===== config.mk =====
export PLATFORM = asap7
export DESIGN_NAME = light_sequencer
export DESIGN_NICKNAME = d
export VERILOG_FILES = /design/src/rtl/light_sequencer_pkg.sv /design/src/rtl/lfsr16.sv /design/src/rtl/light_sequencer.sv
export SDC_FILE = /design/constraint.sdc
export NUM_CORES = 1
export LEC_CHECK = 0
export ABC_CLOCK_PERIOD_IN_PS = 480
export BUFFER_PORTS_ARGS = -buffer_cell BUFx2_ASAP7_75t_R
export CORE_MARGIN = 1
export CORE_UTILIZATION = 55
export CORNER = BC
export DETAILED_ROUTE_END_ITERATION = 8
export GPL_TIMING_DRIVEN = 0
export PLACE_DENSITY_LB_ADDON = 0.1
export SYNTH_ARGS = -nofsm -noshare
export SYNTH_HDL_FRONTEND = slang
export SYNTH_SLANG_ARGS = --single-unit

===== constraint.sdc =====
# times in ps, capacitances in fF
create_clock -name clk -period 480 [get_ports clk]
set_clock_uncertainty 10 [all_clocks]
set_input_delay 24 -clock clk [delete_from_list [all_inputs] [get_ports clk]]
set_output_delay 24 -clock clk [all_outputs]
set_load 10 [all_outputs]

===== src/rtl/light_sequencer_pkg.sv =====
// light_sequencer_pkg: shared game constants, light state encoding and duration helper.
package light_sequencer_pkg;
    typedef enum logic [1:0] {IDLE = 2'd0, GREEN = 2'd1, YELLOW = 2'd2, RED = 2'd3} state_t;
    localparam logic [15:0] DEFAULT_SEED = 16'hACE1;
    localparam logic [15:0] LFSR_TAPS = 16'hB400;
    function automatic logic [7:0] at_least_one(input logic [7:0] d);
        return d == 8'd0 ? 8'd1 : d;
    endfunction
endpackage


===== src/rtl/lfsr16.sv =====
// lfsr16: free-running 16-bit Fibonacci LFSR, taps 16,14,13,11, loaded with seed on reset.
module lfsr16
    import light_sequencer_pkg::*;
(
    input  logic        clk,
    input  logic        rst,
    input  logic [15:0] seed,
    output logic [15:0] q
);
    always_ff @(posedge clk or negedge rst)
        if (!rst) q <= seed;
        else q <= {q[14:0], ^(q & LFSR_TAPS)};
endmodule


===== src/rtl/light_sequencer.sv =====
// light_sequencer: tick-timed GREEN/YELLOW/RED round sequencer with randomised GREEN length.
module light_sequencer
    import light_sequencer_pkg::*;
#(
    parameter logic [15:0] SEED = DEFAULT_SEED
) (
    input  logic       clk,
    input  logic       rst,
    input  logic       start,
    input  logic       stop,
    input  logic       tick,
    input  logic [7:0] green_min,
    input  logic [3:0] green_span,
    input  logic [3:0] yellow_len,
    input  logic [7:0] red_len,
    output logic       green,
    output logic       yellow,
    output logic       red,
    output logic       enable,
    output logic [1:0] phase,
    output logic [7:0] round_cnt
);
    state_t      state, nxt;
    logic [7:0]  timer, nxt_timer, gdur, dur;
    logic [8:0]  gsum;
    logic [15:0] lfsr;
    logic        expire;

    lfsr16 u_lfsr (.clk(clk), .rst(rst), .seed(SEED), .q(lfsr));

    always_comb begin
        gsum      = {1'b0, green_min} + {5'd0, lfsr[3:0] & green_span};
        gdur      = at_least_one(gsum[8] ? 8'hFF : gsum[7:0]);
        expire    = tick && timer == 8'd1;
        nxt       = stop ? IDLE :
                    state == IDLE ? (start ? GREEN : IDLE) :
                    !expire ? state :
                    state == GREEN ? YELLOW :
                    state == YELLOW ? RED : GREEN;
        dur       = nxt == GREEN ? gdur :
                    nxt == YELLOW ? at_least_one({4'd0, yellow_len}) : at_least_one(red_len);
        // every change of active phase reloads; otherwise count down on tick only
        nxt_timer = nxt == IDLE ? 8'd0 :
                    nxt != state ? dur :
                    tick ? timer - 8'd1 : timer;
    end

    always_ff @(posedge clk or negedge rst)
        if (!rst) begin
            state     <= IDLE;
            timer     <= 8'd0;
            green     <= 1'b0;
            yellow    <= 1'b0;
            red       <= 1'b0;
            enable    <= 1'b0;
            phase     <= 2'd0;
            round_cnt <= 8'd0;
        end else begin
            state     <= nxt;
            timer     <= nxt_timer;
            green     <= nxt == GREEN;
            yellow    <= nxt == YELLOW;
            red       <= nxt == RED;
            enable    <= nxt != IDLE;
            phase     <= nxt;
            round_cnt <= round_cnt + {7'd0, state == RED && nxt == GREEN};
        end
endmodule

== Yosys cells after proc, flatten, opt, wreduce, memory -nomap -nowiden ==
Index checks and enable logic that the tools add are counted.

* $add $sub $neg: 3
* Eq/ne operators: 8
* Muxes and demuxes: 15
* Bitwise logic cells: 1
* Reductions and logical operators: 10

{| class="wikitable"
|+ Operator list
! operator !! count
|-
| $mux 8 || 8
|-
| $logic_not 8->1 || 2
|-
| $reduce_xor 16->1 || 1
|-
| $mux 2 || 5
|-
| $add 8x4->9 || 1
|-
| $add 8x1->8 || 1
|-
| $eq 2x2->1 const B || 4
|-
| $eq 8x1->1 const B || 1
|-
| $sub 8x1->8 const B || 1
|-
| $and 4x4->4 || 1
|-
| $eq 2x1->1 const B || 2
|-
| $logic_not 2->1 || 2
|-
| $logic_not 4->1 || 1
|-
| $mux 4 || 1
|-
| $reduce_bool 3->1 || 1
|-
| $logic_and 1x1->1 || 2
|-
| $ne 2x2->1 || 1
|-
| $reduce_bool 2->1 || 1
|-
| $mux 1 || 1
|}

* Register bits after elaboration: 38
* Output and inout port bits: 14
* Word-level logic and storage cells: 45

== Depth between registers and ports, before layout ==
Gate-level depths: netlist (run 1).

* Word-level depth: 11
* Mapped depth: 10

== Least setup slack after synthesis (run 1) ==
No wires, ideal clock.

* Path type: flip-flop to flip-flop
* From: reg u_lfsr.q[0]
* To: reg timer[2]
* Library setup time: 5.7 ps
* Arrival: 235.6 ps
* Required time: 464.3 ps
* Setup slack: 228.7 ps
* Cell stages (with the launch flop): 11
* Cell sequence: DFFASRHQNx1 -> INVx1 -> AND3x1 -> FAx1 -> INVx1 -> OR2x2 -> OA221x2 -> OA211x2 -> OA21x2 -> OR3x1 -> AO32x1

* Longest elaborated chain between the ends: 8

{| class="wikitable"
|+ Ends and longest elaborated chain
! item !! RTL line !! text
|-
| start, declared || lfsr16.sv:8 || <nowiki>output logic [15:0] q</nowiki>
|-
| start signal, assigned || lfsr16.sv:12 || <nowiki>else q <= {q[14:0], ^(q & LFSR_TAPS)};</nowiki>
|-
| $and 4x4->4 (*) || light_sequencer.sv:32 || <nowiki>gsum = {1'b0, green_min} + {5'd0, lfsr[3:0] & green_span};</nowiki>
|-
| $add 8x4->9 (*) || light_sequencer.sv:32 ||
|-
| $mux 8 (*) || light_sequencer.sv:33 || <nowiki>gdur = at_least_one(gsum[8] ? 8'hFF : gsum[7:0]);</nowiki>
|-
| $logic_not 8->1 || light_sequencer_pkg.sv:7 || <nowiki>return d == 8'd0 ? 8'd1 : d;</nowiki>
|-
| $mux 8 (*) || light_sequencer_pkg.sv:7 ||
|-
| $mux 8 (*) || light_sequencer.sv:40 || <nowiki>dur = nxt == GREEN ? gdur :</nowiki>
|-
| $mux 8 (*) || light_sequencer.sv:44 || <nowiki>nxt != state ? dur :</nowiki>
|-
| $mux 8 (*) || light_sequencer.sv:43 || <nowiki>nxt_timer = nxt == IDLE ? 8'd0 :</nowiki>
|-
| end signal, assigned || light_sequencer.sv:60 || <nowiki>timer <= nxt_timer;</nowiki>
|-
| end, declared || light_sequencer.sv:24 || <nowiki>logic [7:0] timer, nxt_timer, gdur, dur;</nowiki>
|}

Every way passes the cells marked *; elsewhere a longest branch is shown, timed or not.
A chain may end at the register's enable or synchronous reset.

== Final worst setup path (run 1) ==
Ends and elaborated chain as after synthesis.

==> run_results.csv, run 1 <==
group,metric,value,unit
status,outcome,"complete, but fails checks",
status,violations,"hold timing",
placed_design,post-place-ws,213,ps
sta,layout_setup_ws,207,ps
placed_design,portBuffers,41,
global_routing,grt_max_degree,39,
clock_network,cts_setup_buffers,0,
drt,dr.first_iter.drc_count,41,
synth,synth_cell_types,39,
sta,fmax,3.67,GHz
synth,syn_avg_cell_area,0.140,µm²
global_routing,grt_pass1_wl,976,µm
setup_path,crit_required,505,ps
placed_design,gp_congestion,0.549,
clock_network,clk_latency,40,ps
floorplanning,die_y,9.89,µm
clock_network,clock-sinks,38,
sta,slew_violations,0,
drt,m2_length,227,µm
synth,ys_warn_count,1,
layout,drive_above_1_share,36.5,%
synth,yosysSeqAreaShare,42.1,%
sta,whs,-4.11,ps
synth,netlist_area,34.2,µm²
layout,mostFrequentLayoutCells,"BUFx2 (52), INVx1 (48), DFFASRHQNx1 (38), TIEHIx1 (38), XNOR2x2 (16)",
global_routing,overflow,0,
floorplanning,row_count,28,
global_routing,grt_pass1_vias,2245,
sta,final-setup-viol-count,0,
layout,syn2layout_area_growth,20.7,%
drt,firstDrtPassIters,2,
drt,m4WireLength,70,µm
layout,fillCellCount,332,
setup_path,worst-endpoint-arrival,298,ps
sta,tns,0,ps
drt,postRouteAntennaNets,0,
global_routing,track_usage,7.60,%
sta,finalHoldViolCount,4,
setup_path,crit_path_max_fanout,5,
sta,fin_crit,273,ps
synth,ys_seq_elements,38,
floorplanning,core_area,59.2,µm²
job,maxCapViolCount,0,
layout,final_net_count,363,
clock_network,htree_levels,2,
drt,route.vias.total,2448,
synth,syn_inst,245,
floorplanning,io_pins,43,
sta,relSlewSlack,54.2,%
synth,synth_async_sr_flop_share,100,%
drt,vias_per_cell,6.28,
floorplanning,die_area,97.8,µm²
clock_network,cts_made_buffers,5,
clock_network,clockRootBuffer,"BUFx2",
setup_path,path_class,"reg2reg",
power_and_ir_drop,ir_worst_vdd,0.00152,V
placed_design,dp.final_hpwl,462,µm
sta,period_share,56.8,%
clock_network,clockBufferDepth,2,
layout,multi_input_area,17.0,µm²
clock_network,clkSlewWorstSetupHoldPaths,30,ps
synth,synthFlopType,"DFFASRHQNx1",
setup_path,r2r_cells,10,
drt,wl_per_cell,1.52,µm
hold_path,hold_path_class,"in2async",
setup_path,cp-end-kind,"flop",
sta,rsz0062_at_grt,"no",
power_and_ir_drop,power_leakage,21.3,nW
layout,antenna_cells,0,
drt,drc,0,
clock_network,cts_tree,"done",
setup_path,worstSetupStartpointType,"flop",
drt,routed_wl,594,µm
drt,m3_length,278,µm
floorplanning,fp.dieW,9.89,µm
sta,worst_pin_slew,147,ps
layout,layout_commonest_cell,"BUFx2",
floorplanning,start_util,57.8,%
power_and_ir_drop,p_per_area,5760,nW/µm²
layout,seq_area,14.4,µm²
## logic make-up after synthesis
family | Yosys count | share of synthesized area [%]
DFF | 38 | 42.1
buffers and inverters | 55 | 8.14
other | 1 | 0.128
AOI/OAI and AO/OA | 57 | 20.0
xor gates and xnor gates | 18 | 8.48
adders and majority gates | 1 | 0.597
and+or+nand+nor | 75 | 20.6
## registers in the layout, indices dropped and copies added, names as in the netlist
register,flops
enable,1
green,1
phase,2
red,1
round_cnt,8
timer,8
u_lfsr.q,16
yellow,1
## what timing repair did
| item | 4_1_cts | 5_1_grt |
|---|---|---|
| endpoints found under the hold margin | 28 | 0 |
| hold buffers | 3 | 0 |
| gates resized for setup | 0 | 0 |
## path summary, 6_finish.rpt
| path | startpoint | end | slack (ps) |
|---|---|---|---|
| worst max-delay path | u_lfsr.q[0]$_DFF_PN1_ | timer[2]$_DFFE_PN0P_ | 207 |
| worst min-delay path | rst | timer[7]$_DFFE_PN0P_ | -4 |
| worst max register to register | u_lfsr.q[0]$_DFF_PN1_ | timer[2]$_DFFE_PN0P_ | 207 |
| worst min register to register | u_lfsr.q[11]$_DFF_PN1_ | u_lfsr.q[12]$_DFF_PN0_ | 18 |
| max in group asynchronous | rst | u_lfsr.q[5]$_DFF_PN1_ | 392 |
| min in group clk | start | phase[0]$_DFF_PN0_ | 3 |
## layer usage
layer / vias to the layer above / part of all wire [%] / track usage [%]
M5: 0 / 3.0 / 2.33
M1: 964 / - / -
M2: 1324 / 38 / 17.8
M7: - / 0 / 0
M6: 0 / 0 / 0
M4: 19 / 12 / 3.10
M3: 141 / 47 / 14.1
## power breakdown
group / switching (mW) / internal (mW)
Sequential: 0.00531 / 0.0795
Clock: 0.0435 / 0.0184
Combinational: 0.0456 / 0.0454
## synthesized netlist by cell type (all sizes together) (5+ instances only)
master,count,area share [%]
AND2,11,2.8
AND3,13,3.3
AO21,15,3.8
AO32,7,2.4
BUF,7,2.0
DFFASRHQN,38,42
INV,48,6.1
NAND2,7,1.8
NOR2,7,1.8
OA21,12,3.6
OAI21,5,1.7
OR2,8,2.1
OR3,15,4.0
OR4,6,1.8
XNOR2,17,8.0
## critical path: stages (launching register included)
cell,delay [ps]
DFFASRHQNx1,44
INVx1,16
AND3x1,23
FAx1,24
INVx1,16
OR2x2,20
OA221x2,25
OA211x2,29
OA21x2,20
OR3x1,19
AO32x1,21
## area by class of cell
class / instances / share of cell area (%)
Multi-Input combinational cell: 151 / 41.1
Sequential cell: 38 / 34.9
Timing Repair Buffer: 44 / 7.77
Inverter: 48 / 5.08
Tie cell: 38 / 4.03
Tap cell: 56 / 3.95
Buffer: 7 / 1.66
Clock buffer: 5 / 0.883
Clock inverter: 3 / 0.600
## stage by stage
step	power [mW]	cells	utilization, %	instance area [µm²]
after floorplan	0.160	282	-	35.8
after global placement	0.177	379	68.3	40.5
after detailed placement	0.177	379	68.3	40.5
after CTS	0.238	390	69.8	41.3
after global routing	0.246	390	69.8	41.3
final	0.238	390	69.8	41.3
(Power assumes the default switching activity.)
==> inputs of run 2 (changes only) <==
ABC_AREA = 1   (was not set)
ABC_CLOCK_PERIOD_IN_PS = 260   (was 480)
clock period = 260 ps   (was 480 ps; I/O delays follow)
==> run_results.csv, run 2 <==
group,metric,value,unit
synth,synth_async_sr_flop_share,100,%
clock_network,clk_latency,41,ps
sta,fmax,3.94,GHz
job,maxCapViolCount,0,
sta,fin_crit,254,ps
power_and_ir_drop,power_leakage,23.9,nW
synth,yosysSeqAreaShare,39.5,%
layout,mostFrequentLayoutCells,"BUFx2 (74), INVx1 (52), DFFASRHQNx1 (38), TIEHIx1 (38), OAI21x1 (25)",
sta,period_share,97.5,%
synth,synth_cell_types,32,
power_and_ir_drop,p_seq_share,32.5,%
drt,dr.first_iter.drc_count,31,
layout,utilization,72.3,%
power_and_ir_drop,swShare,42.2,%
drt,postRouteAntennaNets,0,
power_and_ir_drop,power_frac_comb,43.6,%
power_and_ir_drop,internal-power,0.285,mW
power_and_ir_drop,p_sw,0.208,mW
layout,fin_area,45.9,µm²
clock_network,clockBufferDepth,2,
drt,firstDrtPassIters,3,
layout,largest_reg_flops,16,
floorplanning,fp.dieW,10.1,µm
sta,slew_violations,0,
synth,synth_compound_area_share,16.4,%
clock_network,htree_levels,2,
sta,final-setup-viol-count,0,
global_routing,track_usage,8.23,%
drt,route.vias.total,2556,
synth,synth-xor-area-share,9.68,%
synth,synthFlopType,"DFFASRHQNx1",
clock_network,clock-sinks,38,
layout,drive_above_1_share,36.1,%
sta,relSlewSlack,68.9,%
sta,whs,0.970,ps
setup_path,path_class,"reg2reg",
clock_network,cts_tree,"done",
synth,ys_seq_elements,38,
synth,synth_top_area_share,39.5,%
layout,syn2layout_area_growth,25.9,%
synth,syn_avg_cell_area,0.137,µm²
global_routing,overflow,0,
clock_network,clockRootBuffer,"BUFx2",
layout,reg_top3,"u_lfsr.q: 16 flops, round_cnt: 8 flops, timer: 8 flops",
drt,routed_wl,635,µm
hold_path,hold_path_class,"in2reg",
setup_path,worst-endpoint-arrival,270,ps
synth,synthTopCellsByArea,"DFFASRHQNx1 (40%), XOR2x2 (8.4%), OAI21x1 (8.0%), INVx1 (6.2%), NAND2x1 (5.8%)",
power_and_ir_drop,p_per_area,10700,nW/µm²
placed_design,post-place-ws,-2.84,ps
floorplanning,row_count,29,
clock_network,clkSlewWorstSetupHoldPaths,31,ps
power_and_ir_drop,ir_worst_vdd,0.00279,V
placed_design,gp_congestion,0.559,
setup_path,crit_required,277,ps
power_and_ir_drop,clkPwrFrac,23.9,%
synth,yosys.area_share.adder,0.560,%
synth,yosys-top-cells-count,"INVx1 (52), DFFASRHQNx1 (38), OAI21x1 (25)",
sta,finalHoldViolCount,0,
floorplanning,die_area,103,µm²
drt,drc,0,
global_routing,grt_pass1_wl,1080,µm
layout,top_register,"u_lfsr.q",
placed_design,portBuffers,41,
floorplanning,io_pins,43,
floorplanning,die_y,10.1,µm
power_and_ir_drop,power,0.492,mW
synth,ys_warn_count,1,
placed_design,dp.final_hpwl,471,µm
global_routing,grt_pass1_vias,2535,
floorplanning,start_util,57.5,%
layout,layout_commonest_cell,"BUFx2",
clock_network,cts_made_buffers,5,
placed_design,placed_area,42.7,µm²
sta,rsz0062_at_grt,"no",
synth,synth_comb_area_leader,"simple AND/OR/NAND/NOR gates",
synth,netlist_area,36.5,µm²
status,outcome,"finished, final reports clean",
synth,synth.most_common_cell,"INVx1",
synth,synth-simple-area-share,25.9,%
setup_path,crit_path_max_fanout,6,
setup_path,cp-end-kind,"flop",
clock_network,cts_resized,0,
synth,syn_inst,266,
drt,vias_per_cell,5.77,
global_routing,grt_max_degree,31,
floorplanning,core_area,63.4,µm²
synth,yosys.area.top_type,"DFFASRHQNx1",
sta,worst_pin_slew,99.5,ps
layout,antenna_cells,0,
drt,wl_per_cell,1.43,µm
setup_path,worstSetupStartpointType,"flop",
layout,final_net_count,414,
sta,layout_setup_ws,6.49,ps
run 2: changes by cell type in the layout (fill, tap and decap cells not counted), moves of 7 or more:
cell / before / now
OR3x1: 12 / 1
NOR2x1: 7 / 20
AO32x1: 7 / 0
BUFx2: 52 / 74
AOI21x1: 1 / 10
OAI21x1: 5 / 25
XOR2x2: 1 / 19
OA21x2: 12 / 3
XNOR2x2: 16 / 3
AO21x1: 15 / 6
NAND2x1: 7 / 24
run 2: layout make-up:
cell class	instances	area, µm²
sequential	38	14.4
multi-input combinational	168	19.2
fill	350	17.5
clock buffer	5	0.365
clock inverter	3	0.248
inverter	57	2.64
timing repair buffer	73	5.42
buffer	3	0.219
tie	38	1.66
tap	58	1.69
run 2: final timing paths:
path	from	end	slack [ps]	cells past startpoint
hold reg to reg	u_lfsr.q[9]$_DFF_PN0_	u_lfsr.q[10]$_DFF_PN1_	18	1
setup reg to reg	timer[1]$_DFFE_PN0P_	timer[0]$_DFFE_PN0P_	6	12
min in group asynchronous	rst	u_lfsr.q[13]$_DFF_PN1_	11	5
hold / removal	start	enable$_DFF_PN0_	1	5
max in group asynchronous	rst	red$_DFF_PN0_	193	5
setup / recovery	timer[1]$_DFFE_PN0P_	timer[0]$_DFFE_PN0P_	6	12
run 2: critical path: stages (launching register included):
cell         delay [ps]
DFFASRHQNx1          52
INVx3                 8
NOR2x1                8
AND3x2               25
NAND2x2              13
INVx3                10
NAND2x2               8
AOI21x1              16
XOR2x2               37
NOR2x2               17
INVx5                12
OAI21x1               9
OAI21x1              10
run 2: power groups by stage:
stage / sequential, mW / combinational [mW] / clock (mW)
finish: 0.160 / 0.215 / 0.118
global route: 0.161 / 0.223 / 0.125
CTS: 0.160 / 0.211 / 0.120
detailed placement: 0.169 / 0.190 / 0
global placement: 0.169 / 0.188 / 0
floorplan: 0.167 / 0.160 / 0
run 2: metrics by stage:
stage,setup TNS (ps),instances
floorplan,0,303
global placement,0,402
detailed placement,-10.5,402
CTS,0,440
global route,0,443
finish,0,443
run 2: kinds of logic (layout without fill, tap and decap cells):
family | count (synthesis) | after routing
compound gates | 50 | 50
xor+xnor | 22 | 22
fa+ha+maj | 1 | 1
buf+inv | 60 | 141
flops | 38 | 38
other cells | 1 | 38
simple gates | 94 | 95
run 2: what timing repair did:
item                                   in CTS  in global routing
setup buffers                               5                  2
gates cloned                                0                  1
setup endpoints to repair                   8                  8
pin swaps                                   0                  1
hold buffers                               25                  0
endpoints found under the hold margin      44                  0
run 2: layer usage:
layer	global-route usage [%]	wire length, µm	vias to the layer above
M1	-	-	1028
M2	17.2	221	1367
M3	17.4	331	120
M4	2.43	52	39
M5	2.96	30	2
M6	0	0	0
M7	0	0	-
